--- src/rtl/airlock_pkg.sv ---
// Shared airlock definitions: chamber state encoding, pressure targets and the
// workflow FSM's pressure windows, plus the saturating pressure step helpers.
package airlock_pkg;

    typedef enum logic [1:0] {
        ST_IDLE  = 2'b00,
        ST_FILL  = 2'b01,
        ST_DRAIN = 2'b10,
        ST_PAUSE = 2'b11
    } chamber_state_t;

    localparam logic [7:0] HIGH_TARGET_DEF = 8'd100;
    localparam logic [7:0] LOW_TARGET_DEF  = 8'd0;

    // Workflow FSM thresholds: low means < 10, high window is 91..109.
    localparam logic [7:0] FSM_LOW_THRESH = 8'd10;
    localparam logic [7:0] FSM_HIGH_LO    = 8'd90;
    localparam logic [7:0] FSM_HIGH_HI    = 8'd110;

    function automatic logic [7:0] fill_step(input logic [7:0] p, input logic [7:0] step,
                                             input logic [7:0] high);
        logic [8:0] sum;
        sum = {1'b0, p} + {1'b0, step};
        if (sum >= {1'b0, high}) begin
            return high;
        end else begin
            return sum[7:0];
        end
    endfunction

    function automatic logic [7:0] drain_step(input logic [7:0] p, input logic [7:0] step,
                                              input logic [7:0] low);
        logic [8:0] floor_s;
        floor_s = {1'b0, low} + {1'b0, step};
        if ({1'b0, p} < floor_s) begin
            return low;
        end else begin
            return p - step;
        end
    endfunction

    function automatic logic in_high_window(input logic [7:0] p);
        return (p > FSM_HIGH_LO) && (p < FSM_HIGH_HI);
    endfunction

    function automatic logic in_low_window(input logic [7:0] p);
        return (p < FSM_LOW_THRESH);
    endfunction

endpackage

--- src/rtl/pressure_chamber_tick_prescaler.sv ---
// Free-running divider that emits a one-cycle tick every TICK_DIV enabled cycles;
// clear has priority and restarts the count at zero.
module tick_prescaler #(
    parameter int TICK_DIV = 16
) (
    input  logic clock,
    input  logic reset,
    input  logic clear,
    input  logic enable,
    output logic tick
);

    localparam int W = $clog2(TICK_DIV);
    localparam logic [W-1:0] TERM = W'(TICK_DIV - 1);

    logic [W-1:0] r_count;

    // Divider counter, wrapping at terminal count.
    always_ff @(posedge clock or negedge reset) begin
        if (!reset) begin
            r_count <= '0;
        end else if (clear) begin
            r_count <= '0;
        end else if (enable) begin
            r_count <= (r_count == TERM) ? '0 : r_count + W'(1);
        end else begin
            r_count <= r_count;
        end
    end

    assign tick = enable & ~clear & (r_count == TERM);

endmodule

--- src/rtl/pressure_chamber.sv ---
// Airlock chamber pump controller: ramps the chamber pressure toward the fill or
// drain target at the prescaler rate, pausing on open doors and stopping on conflict.
module pressure_chamber
    import airlock_pkg::*;
#(
    parameter int         TICK_DIV       = 16,
    parameter logic [7:0] STEP           = 8'd1,
    parameter logic [7:0] HIGH_TARGET    = HIGH_TARGET_DEF,
    parameter logic [7:0] LOW_TARGET     = LOW_TARGET_DEF,
    parameter logic [7:0] RESET_PRESSURE = 8'd100
) (
    input  logic       clock,
    input  logic       reset,
    input  logic       startPressurizing,
    input  logic       startDepressurizing,
    input  logic       odClosed,
    input  logic       idClosed,
    output logic [7:0] pressure,
    output logic       filling,
    output logic       draining,
    output logic       doorHold,
    output logic       cmdConflict
);

    chamber_state_t r_state;
    chamber_state_t w_state_next;
    logic           r_dir;
    logic           w_dir_next;
    logic [7:0]     r_pressure;
    logic [7:0]     w_pressure_next;
    logic           r_door_hold;
    logic           w_door_hold_next;
    logic           r_conflict;

    logic       w_conflict;
    logic       w_doors_ok;
    logic       w_run_cmd;
    logic       w_tick;
    logic       w_clear;
    logic       w_enable;
    logic [7:0] w_step_p;
    logic [7:0] w_target;

    assign w_conflict = startPressurizing & startDepressurizing;
    assign w_doors_ok = odClosed & idClosed;
    // r_dir remembers which command owns the ramp so PAUSE can resume the right way.
    assign w_run_cmd  = r_dir ? startPressurizing : startDepressurizing;
    assign w_enable   = (r_state == ST_FILL) | (r_state == ST_DRAIN);
    assign w_clear    = ~w_enable;
    assign w_step_p   = (r_state == ST_FILL) ? fill_step(r_pressure, STEP, HIGH_TARGET)
                                             : drain_step(r_pressure, STEP, LOW_TARGET);
    assign w_target   = (r_state == ST_FILL) ? HIGH_TARGET : LOW_TARGET;

    tick_prescaler #(
        .TICK_DIV (TICK_DIV)
    ) u_prescaler (
        .clock  (clock),
        .reset  (reset),
        .clear  (w_clear),
        .enable (w_enable),
        .tick   (w_tick)
    );

    // State and ramp direction registers.
    always_ff @(posedge clock or negedge reset) begin
        if (!reset) begin
            r_state <= ST_IDLE;
            r_dir   <= 1'b0;
        end else begin
            r_state <= w_state_next;
            r_dir   <= w_dir_next;
        end
    end

    // Next-state, next-pressure and door-hold decision.
    always_comb begin
        w_state_next     = r_state;
        w_dir_next       = r_dir;
        w_pressure_next  = r_pressure;
        w_door_hold_next = 1'b0;
        case (r_state)
            ST_IDLE: begin
                if (!w_conflict && w_doors_ok && startPressurizing && (r_pressure < HIGH_TARGET)) begin
                    w_state_next = ST_FILL;
                    w_dir_next   = 1'b1;
                end else if (!w_conflict && w_doors_ok && startDepressurizing &&
                             (r_pressure > LOW_TARGET)) begin
                    w_state_next = ST_DRAIN;
                    w_dir_next   = 1'b0;
                end else if (!w_conflict && !w_doors_ok &&
                             (startPressurizing || startDepressurizing)) begin
                    w_door_hold_next = 1'b1;
                end else begin
                    w_state_next = ST_IDLE;
                end
            end
            ST_FILL, ST_DRAIN: begin
                if (w_conflict || !w_run_cmd) begin
                    w_state_next = ST_IDLE;
                end else if (!w_doors_ok) begin
                    w_state_next     = ST_PAUSE;
                    w_door_hold_next = 1'b1;
                end else if (w_tick) begin
                    w_pressure_next = w_step_p;
                    if (w_step_p == w_target) begin
                        w_state_next = ST_IDLE;
                    end else begin
                        w_state_next = r_state;
                    end
                end else begin
                    w_state_next = r_state;
                end
            end
            ST_PAUSE: begin
                if (w_conflict || !w_run_cmd) begin
                    w_state_next = ST_IDLE;
                end else if (w_doors_ok) begin
                    w_state_next = r_dir ? ST_FILL : ST_DRAIN;
                end else begin
                    w_door_hold_next = 1'b1;
                end
            end
            default: begin
                w_state_next = ST_IDLE;
            end
        endcase
    end

    // Pressure and registered status flags.
    always_ff @(posedge clock or negedge reset) begin
        if (!reset) begin
            r_pressure  <= RESET_PRESSURE;
            r_door_hold <= 1'b0;
            r_conflict  <= 1'b0;
        end else begin
            r_pressure  <= w_pressure_next;
            r_door_hold <= w_door_hold_next;
            r_conflict  <= w_conflict;
        end
    end

    // Mode outputs decoded from the state register.
    always_comb begin
        filling  = (r_state == ST_FILL);
        draining = (r_state == ST_DRAIN);
    end

    assign pressure    = r_pressure;
    assign doorHold    = r_door_hold;
    assign cmdConflict = r_conflict;

endmodule
--- config.mk ---
export PLATFORM = asap7
export DESIGN_NAME = pressure_chamber
export DESIGN_NICKNAME = d
export VERILOG_FILES = /design/src/rtl/airlock_pkg.sv /design/src/rtl/pressure_chamber_tick_prescaler.sv /design/src/rtl/pressure_chamber.sv
export SDC_FILE = /design/constraint.sdc
export NUM_CORES = 1
export LEC_CHECK = 0
export ABC_AREA = 1
export BUFFER_PORTS_ARGS = -buffer_cell BUFx2_ASAP7_75t_R
export CORE_UTILIZATION = 55
export CORNER = TC
export CTS_CLUSTER_DIAMETER = 40
export DETAILED_ROUTE_END_ITERATION = 7
export GPL_ROUTABILITY_DRIVEN = 0
export PLACE_DENSITY = 0.8
export SLEW_MARGIN = 40
export SYNTH_ARGS = -nofsm -noshare
export SYNTH_HDL_FRONTEND = slang
export SYNTH_SLANG_ARGS = --single-unit
--- constraint.sdc ---
# times in ps, capacitances in fF
create_clock -name clock -period 490 [get_ports clock]
set_input_delay 98 -clock clock [delete_from_list [all_inputs] [get_ports clock]]
set_output_delay 98 -clock clock [all_outputs]
set_load 1 [all_outputs]
==> metrics.txt, run 1 <==
H-tree level count=1; WHS=54.54 ps; Syn Area/Cell=0.1238 um2; number of vias per cell=5.934; VDD IR-drop max=1.119 mV; worst-skew pair later-pin latency=46 ps; row count=23; Largest delay share family, worst path=simple AND/OR/NAND/NOR gates; Root Buffer=BUFx2; RSZ-0062 raised after global routing=no; Num CTS Buffers=3; Leak=20.83 nW; routed vias=1531; gr usage total=7.403%; DRT antenna net count=0; CP most frequent cell=AOI21x1; Final setup viols=0; largest net degree at the start of global routing=18; Longest Clk Path Bufs=2; Worst Max-Slew Pin Slew=84.90 ps; ant diodes=0; Iter 0 DRT Violations=7; DRC Markers=0; footprint of the multi-input gates=13.78 um2; Worst Hold Class=in2async; final net count=219; Fmax achieved=2701 MHz; First-pass DRT Iterations=2; GRT overflow=0; max_cap viols=0; library cells used by synthesis=27; status=finished clean; M2 Wirelength=131 um; Synth-to-Final Area Change=16.60%; critical path startpoint category=flip-flop; crit-path max cell delay=87 ps; Buffers & Inverters on Critical Path=0; PortBufs=17; drt total wl=380 um; crit-path max FO=6; Final min period=370.2 ps; Max Slew Vio Count=0; clk sink count=17; TritonCTS clock tree=done; PD cells=3102 mW/mm2; Clock Pin Slew Worst Setup and Hold Paths=33 ps; CP Capture Type=flip-flop; cells after synthesis=176; Hold Vio Cnt, Final=0; Critical Path Start=pressure[0]; Starting Density=56.00%; WS Path Type=reg2reg; DIE HEIGHT=8.293 um; # resized after CTS=0; reg2reg start=pressure[0]; synthesized area=21.78 um2; Core ar.=38.90 um2; ratio of cells with drive above 1 in the final layout=25.47%; sequential area share after synthesis=29.59%; CP arrival=400 ps; Post-CTS Setup Bufs=0; FF/Latch Area=6.444 um2; critical path's slowest cell=DFFASRHQNx1; DP HPWL=320.3 um; CP Data Required Time=520 ps; YS warnings=1; Clock Skews=3.645 ps; post-route cell area=25.40 um2; die area=68.77 um2; die width=8.293 um; IO Count=18; global-route wire length before repair=654 um; Yosys reg bits=17; Layout fillers=223; hold buffer count at CTS=0; M3 WL=208 um; M4 wire length=29 um; cell-by-cell trace of the critical path=NOR2x2 > NAND2x2 > NOR2x2 > AOI21x1 > NAND2x1 > AOI21x1 > AOI21x1 > NAND2x2 > NOR2x1 > AOI21x1 > NAND2x1 > NAND2x2; Placed Area=24.98 um2; Slew HR=73.47%; Final period util=75.55%; number of global-route vias before repair=1495; wire per inst=1.473 um; setup tns final=0 ps
## Yosys cell counts, drive strengths merged
master	n	area [um2]
AND2	10	0.9331
NAND3	4	0.7727
BUF	1	0.08748
OR3	4	0.3499
AO221	1	0.1458
XNOR2	1	0.1604
AOI21	13	1.516
TIEHI	1	0.04374
AO21	7	0.6124
OA22	1	0.1458
AND3	8	0.6998
DFFASRHQN	17	6.444
AND4	1	0.1021
INV	31	1.429
XOR2	6	0.9623
OR5	1	0.1166
OA21	1	0.1021
OAI21	11	1.283
NAND2	23	2.245
NOR3	5	0.8019
NOR2	29	2.829
## metrics by stage
| step | worst slack, ps | total power, W | util (%) | std cells |
|---|---|---|---|---|
| finish | 119.8 | 0.00007878 | 65.29 | 258 |
| floorplan | 148.3 | 0.00004630 | - | 192 |
| global placement | 129.3 | 0.00005050 | 64.21 | 254 |
| global route | 101.0 | 0.00008120 | 65.29 | 258 |
| CTS | 119.9 | 0.00007877 | 65.29 | 258 |
| detailed placement | 124.8 | 0.00005093 | 64.21 | 254 |
## cells in the final DEF (no fill, tap or decap), types with 8 or more instances in the layout
cell type     n
AND2x2        9
AND3x1        8
AOI21x1      13
BUFx2        20
DFFASRHQNx1  17
INVx1        27
NAND2x1      19
NOR2x1       24
OAI21x1      11
TIEHIx1      17
## layout make-up
type,instances,share of cell area [%]
Clock buffer,4,1.665
Inverter,31,5.626
Multi-Input combinational cell,126,54.25
Sequential cell,17,25.37
Tap cell,46,5.281
Tie cell,17,2.928
Timing Repair Buffer,17,4.879
## power breakdown
group	total [W]	leakage, nW	switching (W)	internal [W]
Combinational	0.0000199	17.7	0.0000130	0.00000688
Sequential	0.0000300	2.65	0.00000170	0.0000283
Clock	0.0000288	0.512	0.0000140	0.0000149
## logic make-up after synthesis
group | Yosys count | synth area share, %
buffers and inverters | 32 | 6.961
other | 1 | 0.2008
XOR/XNOR | 7 | 5.154
flip-flops | 17 | 29.59
AO/OA/AOI/OAI | 34 | 17.47
AND/OR/NAND/NOR | 85 | 40.63
## flip-flops by register name (all words and copies together) (netlist names)
name and flops:
r_dir 1, cmdConflict 1, pressure 8, u_prescaler.r_count 4, doorHold 1, r_state 2
## layer usage
layer / vias to the layer above / part of all wire, % / global-route usage [%]
M1: 611 / - / -
M2: 841 / 34 / 15.22
M3: 67 / 55 / 16.65
M4: 12 / 7.6 / 1.707
M5: 0 / 2.9 / 2.178
M6: 0 / 0 / 0
M7: - / 0 / 0
## final timing paths
| kind | end | slack (ps) | cells after the start |
|---|---|---|---|
| worst max register to register | r_state[0] | 120 | 12 |
| worst min-delay path | u_prescaler.r_count[3] | 55 | 1 |
| worst max-delay path | r_state[0] | 120 | 12 |
| max in group asynchronous | pressure[5] | 388 | 1 |
| min in group clock | pressure[7] | 69 | 1 |
| worst min register to register | pressure[7] | 69 | 1 |
(Power assumes the default switching activity.)
==> inputs of run 2 (changes only) <==
==> constraint.sdc (replaced) <==
# times in ps, capacitances in fF
create_clock -name clock -period 360 [get_ports clock]
set_input_delay 72 -clock clock [delete_from_list [all_inputs] [get_ports clock]]
set_output_delay 72 -clock clock [all_outputs]
set_load 1 [all_outputs]
==> metrics.txt, run 2 (same netlist as run 1, synthesis figures left out) <==
DRC Markers=0 (unchanged); CP Data Required Time=393 ps (-127 ps); Root Buffer=BUFx2; Slew HR=72.70% (-0.77 points); H-tree level count=1 (unchanged); max_cap viols=0 (unchanged); number of global-route vias before repair=1524 (+1.9%); setup tns final=0 ps (unchanged); die width=8.293 um (unchanged); DRT antenna net count=0 (unchanged); CP arrival=384 ps (-16 ps); Final period util=97.49% (+22 points); DIE HEIGHT=8.293 um (unchanged); Leak=25.26 nW (+21%); global-route wire length before repair=681 um (+4.1%); IO Count=18 (unchanged); Longest Clk Path Bufs=2 (unchanged); number of flip-flops in the largest register=8 (unchanged); Hold Vio Cnt, Final=0 (unchanged); die area=68.77 um2 (unchanged); Final min period=351.0 ps (-19.22 ps); drt total wl=406 um (+6.8%); Num CTS Buffers=3 (unchanged); Fmax achieved=2849 MHz (+5.5%); Clock Skews=3.663 ps (+0.01796 ps); critical path startpoint category=flip-flop; wire per inst=1.455 um (-1.2%); Non-Filler Instances=279 (+8.1%); Max Slew Vio Count=0 (unchanged); worst-skew pair later-pin latency=46 ps (about the same); Worst Hold Class=in2async; First-pass DRT Iterations=2 (unchanged); PortBufs=17 (unchanged); final net count=240 (+9.6%); gr usage total=7.669% (+0.27 points); VDD IR-drop max=1.545 mV (+38%); PD cells=3993 mW/mm2 (+29%); clk sink count=17 (unchanged); number of vias per cell=5.864 (-1.2%); Worst Max-Slew Pin Slew=87.36 ps (+2.463 ps); TritonCTS clock tree=done; CP Capture Type=flip-flop; Starting Density=56.00% (unchanged); DP HPWL=315.9 um (-1.4%); largest net degree at the start of global routing=18 (unchanged); ratio of cells with drive above 1 in the final layout=32.19% (+6.7 points); Final setup viols=0 (unchanged); RSZ-0062 raised after global routing=yes; hold buffer count at CTS=0 (unchanged); WHS=28.05 ps (-26.49 ps); row count=23 (unchanged); ant diodes=0 (unchanged); WS Path Type=reg2reg; Core ar.=38.90 um2 (unchanged); status=finished clean; most frequent cells in the layout=27 x INVx1, 24 x NOR2x1, 20 x BUFx2, 20 x BUFx3, 19 x NAND2x1; Iter 0 DRT Violations=17 (+10); Clock Pin Slew Worst Setup and Hold Paths=32 ps (about the same); GRT overflow=0 (unchanged); commonest non-fill, non-tap cell in the layout=INVx1; routed vias=1636 (+6.9%); Synth-to-Final Area Change=25.30%; # placed instances=262 (+3.1%); crit-path max FO=6 (unchanged)
run 2: changes by cell type in the layout (fill, tap and decap cells not counted):
cell    delta
BUFx6f     +1
BUFx3     +20
run 2: area by class of cell:
class,instances,area (um2)
timing repair buffer,38,3.135
clock buffer,4,0.4228
tie,17,0.7436
fill,198,11.61
inverter,31,1.429
sequential,17,6.444
multi-input combinational,126,13.78
tap,46,1.341
run 2: metal layers:
layer / vias up / part of all wire (%) / GRT usage, % / routed length (um)
M5: 0 / 3.2 / 2.627 / 13
M6: 0 / 0 / 0 / 0
M2: 884 / 34 / 16.75 / 140
M7: - / 0 / 0 / 0
M4: 12 / 9.1 / 1.707 / 37
M3: 87 / 53 / 16.18 / 215
M1: 653 / - / - / -
run 2: critical path, stage by stage, from the launching register on:
cell	delay, ps
DFFASRHQNx1	82
NOR2x2	29
BUFx6f	23
XOR2x2	28
AOI21x1	15
NAND2x1	11
AOI21x1	34
AOI21x1	24
NAND2x1	26
NOR2x1	15
AOI21x1	19
NAND2x1	17
NAND2x2	12
run 2: path summary, 6_finish.rpt:
path | from | to | slack, ps | cells after the start
worst min-delay path | reset | u_prescaler.r_count[0] | 28 | 1
worst min register to register | u_prescaler.r_count[2] | u_prescaler.r_count[2] | 70 | 2
worst max-delay path | pressure[1] | r_state[1] | 9 | 12
min in group clock | startDepressurizing | cmdConflict | 53 | 3
worst max register to register | pressure[1] | r_state[1] | 9 | 12
max in group asynchronous | reset | pressure[2] | 283 | 1
run 2: through the flow:
| step | util, % | worst slack, ps | power, W | cell area (um2) |
|---|---|---|---|---|
| 6_report | 70.16 | 9.022 | 0.0001090 | 27.29 |
| 5_1_grt | 70.16 | -5.811 | 0.0001130 | 27.29 |
| 4_1_cts | 67.54 | 1.458 | 0.0001090 | 26.27 |
| 3_5_place_dp | 66.00 | 0.4123 | 0.00007078 | 25.68 |
| 3_3_place_gp | 66.00 | 12.16 | 0.00007033 | 25.68 |
| 2_1_floorplan | - | 18.32 | 0.00006302 | 22.48 |
run 2: what timing repair did:
item,in CTS,in global routing
setup endpoints to repair,2,2
gates resized for setup,0,1
pin swaps,0,8
setup buffers,2,11
run 2: power by group:
group	internal, W	switching (W)	total (W)
sequential	0.0000386	0.00000186	0.0000404
combinational	0.0000110	0.0000182	0.0000292
clock	0.0000202	0.0000191	0.0000393
